$ cat config.mk
export PLATFORM = asap7
export DESIGN_NAME = alu_pipe
export DESIGN_NICKNAME = d
export VERILOG_FILES = /design/src/rtl/alu_pipe.sv
export SDC_FILE = /design/constraint.sdc
export NUM_CORES = 1
export LEC_CHECK = 0
export BUFFER_PORTS_ARGS = -buffer_cell BUFx2_ASAP7_75t_R
export CAP_MARGIN = 15
export CORE_ASPECT_RATIO = 1.5
export CORE_MARGIN = 2
export CORE_UTILIZATION = 25
export CORNER = TC
export CTS_CLUSTER_SIZE = 12
export DETAILED_ROUTE_END_ITERATION = 10
export SLEW_MARGIN = 0
export SYNTH_ARGS = -nofsm -noshare
export SYNTH_HDL_FRONTEND = slang
export SYNTH_SLANG_ARGS = --single-unit
$ cat constraint.sdc
# times in ps, capacitances in fF
create_clock -name clk -period 670 [get_ports clk]
set_input_delay 167.5 -clock clk [delete_from_list [all_inputs] [get_ports clk]]
set_output_delay 167.5 -clock clk [all_outputs]
set_load 1 [all_outputs]
$ cat src/rtl/alu_pipe.sv
// alu_pipe: two-stage valid/ready ALU (add, sub, bitwise ops) with carry/ovf/zero flags.
// Build option ALU_PIPE_SAT_EN: unsigned saturation of add/sub results.
module alu_pipe #(
  parameter int WIDTH = 8
) (
  input  logic             clk,
  input  logic             rst,
  input  logic             in_valid,
  output logic             in_ready,
  input  logic [WIDTH-1:0] a,
  input  logic [WIDTH-1:0] b,
  input  logic [2:0]       sel,
  output logic             out_valid,
  input  logic             out_ready,
  output logic [WIDTH-1:0] result,
  output logic             carry,
  output logic             ovf,
  output logic             zero
);

  localparam int MSB = WIDTH - 1;
`ifdef ALU_PIPE_SAT_EN
  localparam bit SAT_EN = 1'b1;
`else
  localparam bit SAT_EN = 1'b0;
`endif

  localparam logic [2:0] OP_ADD  = 3'b000;
  localparam logic [2:0] OP_OR   = 3'b001;
  localparam logic [2:0] OP_AND  = 3'b010;
  localparam logic [2:0] OP_XOR  = 3'b011;
  localparam logic [2:0] OP_XNOR = 3'b100;
  localparam logic [2:0] OP_NAND = 3'b101;
  localparam logic [2:0] OP_NOR  = 3'b110;
  localparam logic [2:0] OP_SUB  = 3'b111;

  logic             w_adv;
  logic             r_vld_p1;
  logic [WIDTH-1:0] r_a_p1;
  logic [WIDTH-1:0] r_b_p1;
  logic [2:0]       r_sel_p1;
  logic             r_vld_p2;
  logic [WIDTH-1:0] r_res_p2;
  logic             r_carry_p2;
  logic             r_ovf_p2;
  logic             r_zero_p2;
  logic [WIDTH:0]   w_sum;
  logic [WIDTH:0]   w_diff;
  logic [WIDTH-1:0] w_res;
  logic             w_carry;
  logic             w_ovf;

  // A carry-out on add means the true sum exceeds all-ones.
  function automatic logic [WIDTH-1:0] sat_add(input logic [WIDTH-1:0] r, input logic c);
    return (SAT_EN && c) ? {WIDTH{1'b1}} : r;
  endfunction

  // No carry-out on a+~b+1 means a borrow, i.e. the true difference is negative.
  function automatic logic [WIDTH-1:0] sat_sub(input logic [WIDTH-1:0] r, input logic c);
    return (SAT_EN && !c) ? {WIDTH{1'b0}} : r;
  endfunction

  assign w_adv    = !r_vld_p2 || out_ready;
  assign in_ready = w_adv;

  // ---- stage 1: operand capture ----
  always_ff @(posedge clk) begin
    if (rst) begin
      r_vld_p1 <= 1'b0;
    end else if (w_adv) begin
      r_vld_p1 <= in_valid;
    end
  end

  always_ff @(posedge clk) begin
    if (w_adv) begin
      r_a_p1   <= a;
      r_b_p1   <= b;
      r_sel_p1 <= sel;
    end
  end

  assign w_sum  = {1'b0, r_a_p1} + {1'b0, r_b_p1};
  assign w_diff = {1'b0, r_a_p1} + {1'b0, ~r_b_p1} + (WIDTH+1)'(1);

  always_comb begin
    w_res   = '0;
    w_carry = 1'b0;
    w_ovf   = 1'b0;
    case (r_sel_p1)
      OP_ADD: begin
        w_carry = w_sum[WIDTH];
        w_ovf   = (r_a_p1[MSB] == r_b_p1[MSB]) && (w_sum[MSB] != r_a_p1[MSB]);
        w_res   = sat_add(w_sum[MSB:0], w_sum[WIDTH]);
      end
      OP_OR:   w_res = r_a_p1 | r_b_p1;
      OP_AND:  w_res = r_a_p1 & r_b_p1;
      OP_XOR:  w_res = r_a_p1 ^ r_b_p1;
      OP_XNOR: w_res = ~(r_a_p1 ^ r_b_p1);
      OP_NAND: w_res = ~(r_a_p1 & r_b_p1);
      OP_NOR:  w_res = ~(r_a_p1 | r_b_p1);
      OP_SUB: begin
        w_carry = w_diff[WIDTH];
        w_ovf   = (r_a_p1[MSB] != r_b_p1[MSB]) && (w_diff[MSB] != r_a_p1[MSB]);
        w_res   = sat_sub(w_diff[MSB:0], w_diff[WIDTH]);
      end
      default: w_res = '0;
    endcase
  end

  // ---- stage 2: result and flag registers ----
  always_ff @(posedge clk) begin
    if (rst) begin
      r_vld_p2   <= 1'b0;
      r_res_p2   <= '0;
      r_carry_p2 <= 1'b0;
      r_ovf_p2   <= 1'b0;
      r_zero_p2  <= 1'b0;
    end else if (w_adv) begin
      r_vld_p2   <= r_vld_p1;
      r_res_p2   <= w_res;
      r_carry_p2 <= w_carry;
      r_ovf_p2   <= w_ovf;
      r_zero_p2  <= (w_res == '0);
    end
  end

  assign out_valid = r_vld_p2;
  assign result    = r_res_p2;
  assign carry     = r_carry_p2;
  assign ovf       = r_ovf_p2;
  assign zero      = r_zero_p2;

endmodule

==> impl_metrics.tcl, run 1 <==
set metrics [dict create \
    diodes 0 \
    cp_max_fo 25 \
    cts_buffers 5 \
    wl_per_cell_um 1.83 \
    postSynthAreaPerCell_um2 0.118 \
    ys.flop_type "DFFHQNx1" \
    finalSetupViolCount 0 \
    crit_cells 7 \
    synth_comb_area_leader "compound AO/OA/AOI/OAI gates" \
    grt_pass1_vias 2768 \
    postLayoutCoreUtil 0.285 \
    avgViaCountPerCell 6.19 \
    slew_headroom 0.387 \
    yosysUniqueCellTypes 43 \
    yosys_warnings 1 \
    min_from "r_vld_p1" \
    leakagePower_nw 33.3 \
    crit_buf_inv 1 \
    fin_ws_ps 210 \
    clkSinkCount 32 \
    max_freq_mhz 2180 \
    skew_ps 3.24 \
    reg2reg_depth 7 \
    portBuffers 35 \
    cts_resized 0 \
    ys_ff_latch 32 \
    hold_buffers 0 \
    synthAdderAreaFrac 0.0571 \
    rsz0062_at_grt "false" \
    r2r_start "r_sel_p1[2]" \
    slew_violations 0 \
    postCtsSetupRepairBufs 0 \
    cts_root_buf "BUFx4" \
    cts_tree "built" \
    gp_congestion 0.568 \
    cp.arrival_ps 512 \
    routed_wl_um 846 \
    path_cells "INVx1 > MAJx2 > AO21x1 > AO32x1 > OR5x1 > AND5x1 > AO33x2" \
    crit_family "flip-flops" \
    start_kind "register" \
    worst_pin_slew_ps 196 \
    mostFrequentLayoutCell "AO21x1" \
    synth-xor-area-share 0.0612 \
    drv_cap 0 \
    layout_common_cells "AO21x1, BUFx2, INVx1" \
    die_x_um 14.2 \
    syn_area_um2 39.3 \
    drtIter0Drc 47 \
    critPathLaunch "r_sel_p1[2]" \
    nets 374 \
    hold_violations 0 \
    ant_nets 0 \
    p_per_area_nw_per_um2 4220 \
    path_class "register to register" \
    core_um2 153 \
    synth_nets 358 \
    synthCells 333 \
    slowest_stage "DFFHQNx1" \
    vias 2859 \
    syn2layout_area_growth_pct 11.1 \
    r2r_slack_ps 210 \
    period_share 0.686 \
    outcome "finished, final reports clean" \
    ys_seq_area_frac 0.237 \
    timing.rr.end "zero" \
    ios 36 \
    synthSimpleGateAreaFrac 0.239 \
    cpPeakStageDelay_ps 136 \
    die_area_um2 276 \
    min_path_type "register to register" \
    grt_max_degree 35 \
    dieHeight_um 19.4 \
    first_pass_iters 4 \
    grtUsageTotal 0.0382 \
    cts.clk_slew.worst_paths_ps 22 \
    cp-end-kind "register" \
    overflow 0 \
    crit_required_ps 722 \
    ir_drop_uv 986 \
    num_rows 56 \
    clockBufferDepth 2 \
    clk_latency_ps 56 \
    dp_worst_setup_slack_ps 211 \
    htreeDepth 2 \
    fin_crit_ps 460 \
    detailed_place_hpwl_um 668 \
    placed_cells 454 \
    initial_core_util 0.256 \
    grt_pass1_wl_um 1360 \
    crit_end "zero" \
    synth_compound_area_frac 0.301 \
    drive_gt1_frac 0.443 \
    final.setup.tns_ps 0 \
    final_cells 462 \
    route.detailed.drc 0 \
    async_reset_ff_frac 0 \
]
## per-layer routing
layer  GRT usage  up-vias  routed length [um]
M7             0        -                   0
M6             0        0                   0
M5        0.0149        0                  40
M4        0.0171       23                  80
M3        0.0774      129                 419
M2        0.0771     1521                 305
M1             -     1186                   -
## how the worst min path moves through the flow
stage,end,cells after the start
floorplan,out_valid,1
global placement,out_valid,1
detailed placement,out_valid,1
CTS,out_valid,1
global route,out_valid,1
finish,out_valid,1
## power breakdown
group          leakage (nW)  switching, W  internal, W
registers              7.30     0.0000105    0.0000622
logic                  25.1     0.0000320    0.0000395
clock network         0.946     0.0000206    0.0000195
## cell type report
class / count / area (um2)
fill: 765 / 110
clock inverter: 1 / 0.0729
timing repair buffer: 37 / 2.73
tap: 112 / 3.27
inverter: 37 / 1.68
multi-input combinational: 236 / 25.9
sequential: 32 / 9.33
clock buffer: 7 / 0.744
## state kept, by name, indices dropped and copies added (netlist names)
name,count
r_vld_p1,1
r_a_p1,8
r_b_p1,8
zero,1
r_sel_p1,3
ovf,1
carry,1
out_valid,1
result,8
## metrics by stage
step                      area (um2)  power (W)  hold slack (ps)
after CTS                       43.7   0.000186             56.4
final                           43.7   0.000184             55.6
after floorplan                 39.3   0.000139             54.2
after global placement          42.9   0.000146             56.6
after global routing            43.7   0.000191             58.6
after detailed placement        42.9   0.000147             56.4
## cells in the mapped netlist, drive strengths merged (2+ instances only)
library cell	n	share of area
INV	37	0.043
AO21	36	0.080
DFFHQN	32	0.24
AND2	31	0.069
BUF	28	0.062
NAND2	24	0.055
OA211	18	0.053
MAJ	14	0.047
OA21	14	0.036
OR3	13	0.029
NOR2	10	0.022
XNOR2	9	0.037
AO32	7	0.021
OR2	7	0.016
AND3	6	0.013
AOI21	6	0.018
XOR2	6	0.024
AOI211	5	0.022
AO221	4	0.015
AND5	3	0.0089
AND4	2	0.0056
AOI221	2	0.010
FA	2	0.010
NAND3	2	0.0082
OAI21	2	0.0059
OAI22	2	0.0074
OR4	2	0.0052
## cell families (layout without fill, tap and decap cells)
logic type | Yosys count | after routing
buf+inv | 65 | 82
flops | 32 | 32
compound gates | 103 | 103
xor+xnor | 15 | 15
fa+ha+maj | 16 | 16
simple gates | 102 | 102
(Power assumes the default switching activity.)
==> inputs of run 2 (changes only) <==
- clock period: 670 -> 400 ps (I/O delays scaled with it)
==> impl_metrics.tcl, run 2 (same netlist as run 1, synthesis figures left out) <==
set metrics [dict create \
    num_rows 56 \
    start_kind "register" \
    fin_crit_ps 373 \
    crit_family "compound AO/OA/AOI/OAI gates" \
    finalSetupViolCount 0 \
    hold_violations 0 \
    drt-m2-wl_um 316 \
    diodes 0 \
    mostFrequentLayoutCell "AO21x1" \
    layout_common_cells "AO21x1, BUFx2, INVx1" \
    power_w 0.000332 \
    cpPeakStageDelay_ps 64 \
    clkSinkCount 32 \
    wl_per_cell_um 1.93 \
    cts.clk_slew.worst_paths_ps 22 \
    core_um2 153 \
    grt_max_degree 35 \
    cp-end-kind "register" \
    ir_drop_uv 1640 \
    nets 389 \
    max_freq_mhz 2680 \
    first_pass_iters 4 \
    dpl_cell_area_um2 44.2 \
    avgViaCountPerCell 6.39 \
    hold_buffers 0 \
    detailed_place_hpwl_um 732 \
    wl_m3_um 482 \
    slew_violations 0 \
    slowest_stage "DFFHQNx1" \
    critPathLaunch "r_b_p1[0]" \
    r2r_start "r_b_p1[0]" \
    p_per_area_nw_per_um2 7330 \
    route.detailed.drc 0 \
    cts_buffers 5 \
    grtUsageTotal 0.0410 \
    path_class "register to register" \
    dieHeight_um 19.4 \
    min_from "r_vld_p1" \
    worst_pin_slew_ps 108 \
    cts_tree "built" \
    overflow 0 \
    period_share 0.931 \
    gp_congestion 0.554 \
    syn2layout_area_growth_pct 15.0 \
    min_path_type "register to register" \
    routed_wl_um 919 \
    initial_core_util 0.256 \
    stdcell_area_um2 45.2 \
    cts_root_buf "BUFx4" \
    rsz0062_at_grt "false" \
    outcome "finished, final reports clean" \
    ios 36 \
    final.setup.tns_ps 0 \
    cp.arrival_ps 420 \
    clk_latency_ps 57 \
    ant_nets 0 \
    drive_gt1_frac 0.466 \
    placed_cells 469 \
    vias 3046 \
    postCtsSetupRepairBufs 0 \
    die_area_um2 276 \
    final_cells 477 \
    crit_buf_inv 1 \
    clockBufferDepth 2 \
    wl_m4_um 87 \
    grt_pass1_vias 2850 \
    grt_pass1_wl_um 1440 \
    portBuffers 35 \
    leakagePower_nw 35.3 \
    htreeDepth 2 \
    drv_cap 0 \
    die_x_um 14.2 \
    crit_required_ps 447 \
    path_cells "INVx1 > AND2x2 > FAx1 > OA211x2 > OA33x2 > AO21x1 > AO32x1 > NOR2x1 > AND5x1 > AO33x2" \
    drtIter0Drc 95 \
    cp_max_fo 4 \
    cts_resized 0 \
    skew_ps 3.53 \
    slew_headroom 0.663 \
]
[run 2: final timing paths]
| check | to | slack (ps) | cells past startpoint |
|---|---|---|---|
| worst max-delay path | zero | 27 | 10 |
| worst min register to register | out_valid | 57 | 1 |
| worst max register to register | zero | 27 | 10 |
| worst min-delay path | out_valid | 57 | 1 |
[run 2: final cells by class]
cell class / count / area (um2)
fillers: 746 / 108
multi-input cells: 236 / 25.9
flip-flops and latches: 32 / 9.33
repair buffers: 52 / 4.04
well taps: 112 / 3.27
inverters: 37 / 1.68
clock buffers: 8 / 1.04
[run 2: per-layer routing]
metal  track usage  vias up  share of wire
M7               0        -              0
M6               0        0              0
M5          0.0134        0          0.036
M4          0.0181       25          0.095
M3          0.0886      142           0.52
M2          0.0781     1663           0.34
M1               -     1216              -
[run 2: where the power goes]
group	internal (W)	total (W)	switching [W]
sequential	0.000104	0.000116	0.0000119
clock	0.0000479	0.0000838	0.0000359
combinational	0.0000701	0.000132	0.0000616
[run 2: per-stage QoR]
step,hold WS (ps),setup slack [ps],util
finish,56.9,27.5,0.295
global route,58.2,14.7,0.295
CTS,56.7,28.4,0.295
detailed placement,56.7,26.3,0.288
global placement,55.8,29.2,0.288
floorplan,54.2,9.98,-
==> inputs of run 3 (changes only) <==
- CELL_PAD_IN_SITES_DETAIL_PLACEMENT: default -> 0
- CELL_PAD_IN_SITES_GLOBAL_PLACEMENT: default -> 1
- PLACE_DENSITY_LB_ADDON: default -> 0.3
- clock period: 400 -> 440 ps (I/O delays scaled with it)
==> impl_metrics.tcl, run 3 (same netlist as run 1, synthesis figures left out) <==
set metrics [dict create \
    outcome "finished, final reports clean" \
    drtIter0Drc 83 \
    r2r_slack_ps 45 \
    clk_latency_ps 57 \
    hold_buffers 0 \
    dp_worst_setup_slack_ps 46.8 \
    start_kind "register" \
    drv_cap 0 \
    detailed_place_hpwl_um 759 \
    first_pass_iters 4 \
    cts_resized 0 \
    ir_drop_uv 1820 \
    wl_per_cell_um 2.04 \
    r2r_start "r_b_p1[1]" \
    skew_ps 3.47 \
    worst_pin_slew_ps 112 \
    p_per_area_nw_per_um2 6690 \
    cpPeakStageDelay_ps 77 \
    htreeDepth 2 \
    postCtsSetupRepairBufs 0 \
    power_w 0.000300 \
    initial_core_util 0.256 \
    hold-path-cell-count 1 \
    fin_ws_ps 44.5 \
    reg2reg_depth 9 \
    path_cells "OA211x2 > AOI211x1 > FAx1 > OA21x2 > OA21x2 > OAI22x1 > NOR2x1 > AND5x1 > AO33x2" \
    min_from "r_vld_p1" \
    cp.arrival_ps 440 \
    crit_required_ps 485 \
    timing.rr.end "zero" \
    avgViaCountPerCell 6.25 \
    clkSinkCount 32 \
    rsz0062_at_grt "false" \
    nets 384 \
    layout_common_cells "AO21x1, BUFx2, INVx1" \
    slew_violations 0 \
    slew_headroom 0.650 \
    cts_tree "built" \
    cts_buffers 5 \
    grtUsageTotal 0.0424 \
    clockBufferDepth 2 \
    finalSetupViolCount 0 \
    portBuffers 35 \
    max_freq_mhz 2530 \
    cp_max_fo 4 \
    leakagePower_nw 34.9 \
    n_fill_cell 749 \
    die_x_um 14.2 \
    grt_max_degree 35 \
    hold_violations 0 \
    min_path_type "register to register" \
    period_share 0.899 \
    vias 2952 \
    min_to "out_valid" \
    overflow 0 \
    gp_congestion 0.591 \
    cts.clk_slew.worst_paths_ps 23 \
    mostFrequentLayoutCell "AO21x1" \
    cts_root_buf "BUFx4" \
    dieHeight_um 19.4 \
    syn2layout_area_growth_pct 14.0 \
    grt_pass1_wl_um 1480 \
    drive_gt1_frac 0.458 \
    routed_wl_um 965 \
    num_rows 56 \
    die_area_um2 276 \
    slowest_stage "FAx1" \
    final.setup.tns_ps 0 \
    route.detailed.drc 0 \
    cp-end-kind "register" \
    grt_pass1_vias 2862 \
    path_class "register to register" \
    fin_crit_ps 395 \
    ant_nets 0 \
    diodes 0 \
    ios 36 \
    core_um2 153 \
    cp_common_cell "OA21x2" \
]
==> run 3: cell count changes in the layout (fill, tap and decap cells not counted), sizes merged <==
cell,delta
BUF,-5
==> run 3: worst max path at each step <==
stage          depth (start not counted)       from  endpoint  slack (ps)
3_3_place_gp                           9  r_b_p1[1]      zero          50
2_1_floorplan                         10  r_a_p1[1]      zero          50
4_1_cts                                9  r_b_p1[1]      zero          48
6_report                               9  r_b_p1[1]      zero          45
3_5_place_dp                           9  r_b_p1[1]      zero          47
5_1_grt                                9  r_b_p1[1]      zero          38
==> run 3: layer usage <==
| layer | GRT usage | vias to the layer above | wire [um] |
|---|---|---|---|
| M1 | - | 1206 | - |
| M2 | 0.0808 | 1593 | 342 |
| M7 | 0 | - | 0 |
| M6 | 0 | 0 | 0 |
| M5 | 0.0162 | 0 | 37 |
| M4 | 0.0117 | 22 | 71 |
| M3 | 0.0955 | 131 | 512 |
==> run 3: critical path, delay by kind of cell, from the launching register on <==
kind            cells  cell delay, ps
fa+ha+maj           1              77
compound gates      6             185
flops               1              65
simple gates        2              55
==> run 3: final cells by class <==
type / instances / area (um2) / share of cell area
Tap cell: 112 / 3.27 / 0.0728
Inverter: 37 / 1.68 / 0.0374
Clock buffer: 8 / 1.04 / 0.0231
Timing Repair Buffer: 47 / 3.66 / 0.0816
Sequential cell: 32 / 9.33 / 0.208
Multi-Input combinational cell: 236 / 25.9 / 0.577
==> run 3: stage by stage <==
stage	hold slack, ps	instances	cell area, um2	util
6_report	57.3	472	44.8	0.292
5_1_grt	60.1	472	44.8	0.292
4_1_cts	57.1	472	44.8	0.292
3_5_place_dp	57.1	464	43.8	0.285
3_3_place_gp	55.7	464	43.8	0.285
2_1_floorplan	54.2	333	39.3	-
==> run 3: power by group <==
part | switching [W] | total, W | internal, W | leakage [nW]
Clock | 0.0000322 | 0.0000758 | 0.0000436 | 1.35
Sequential | 0.0000118 | 0.000107 | 0.0000947 | 7.30
Combinational | 0.0000549 | 0.000117 | 0.0000625 | 26.3
Total | 0.0000990 | 0.000300 | 0.000201 | 34.9
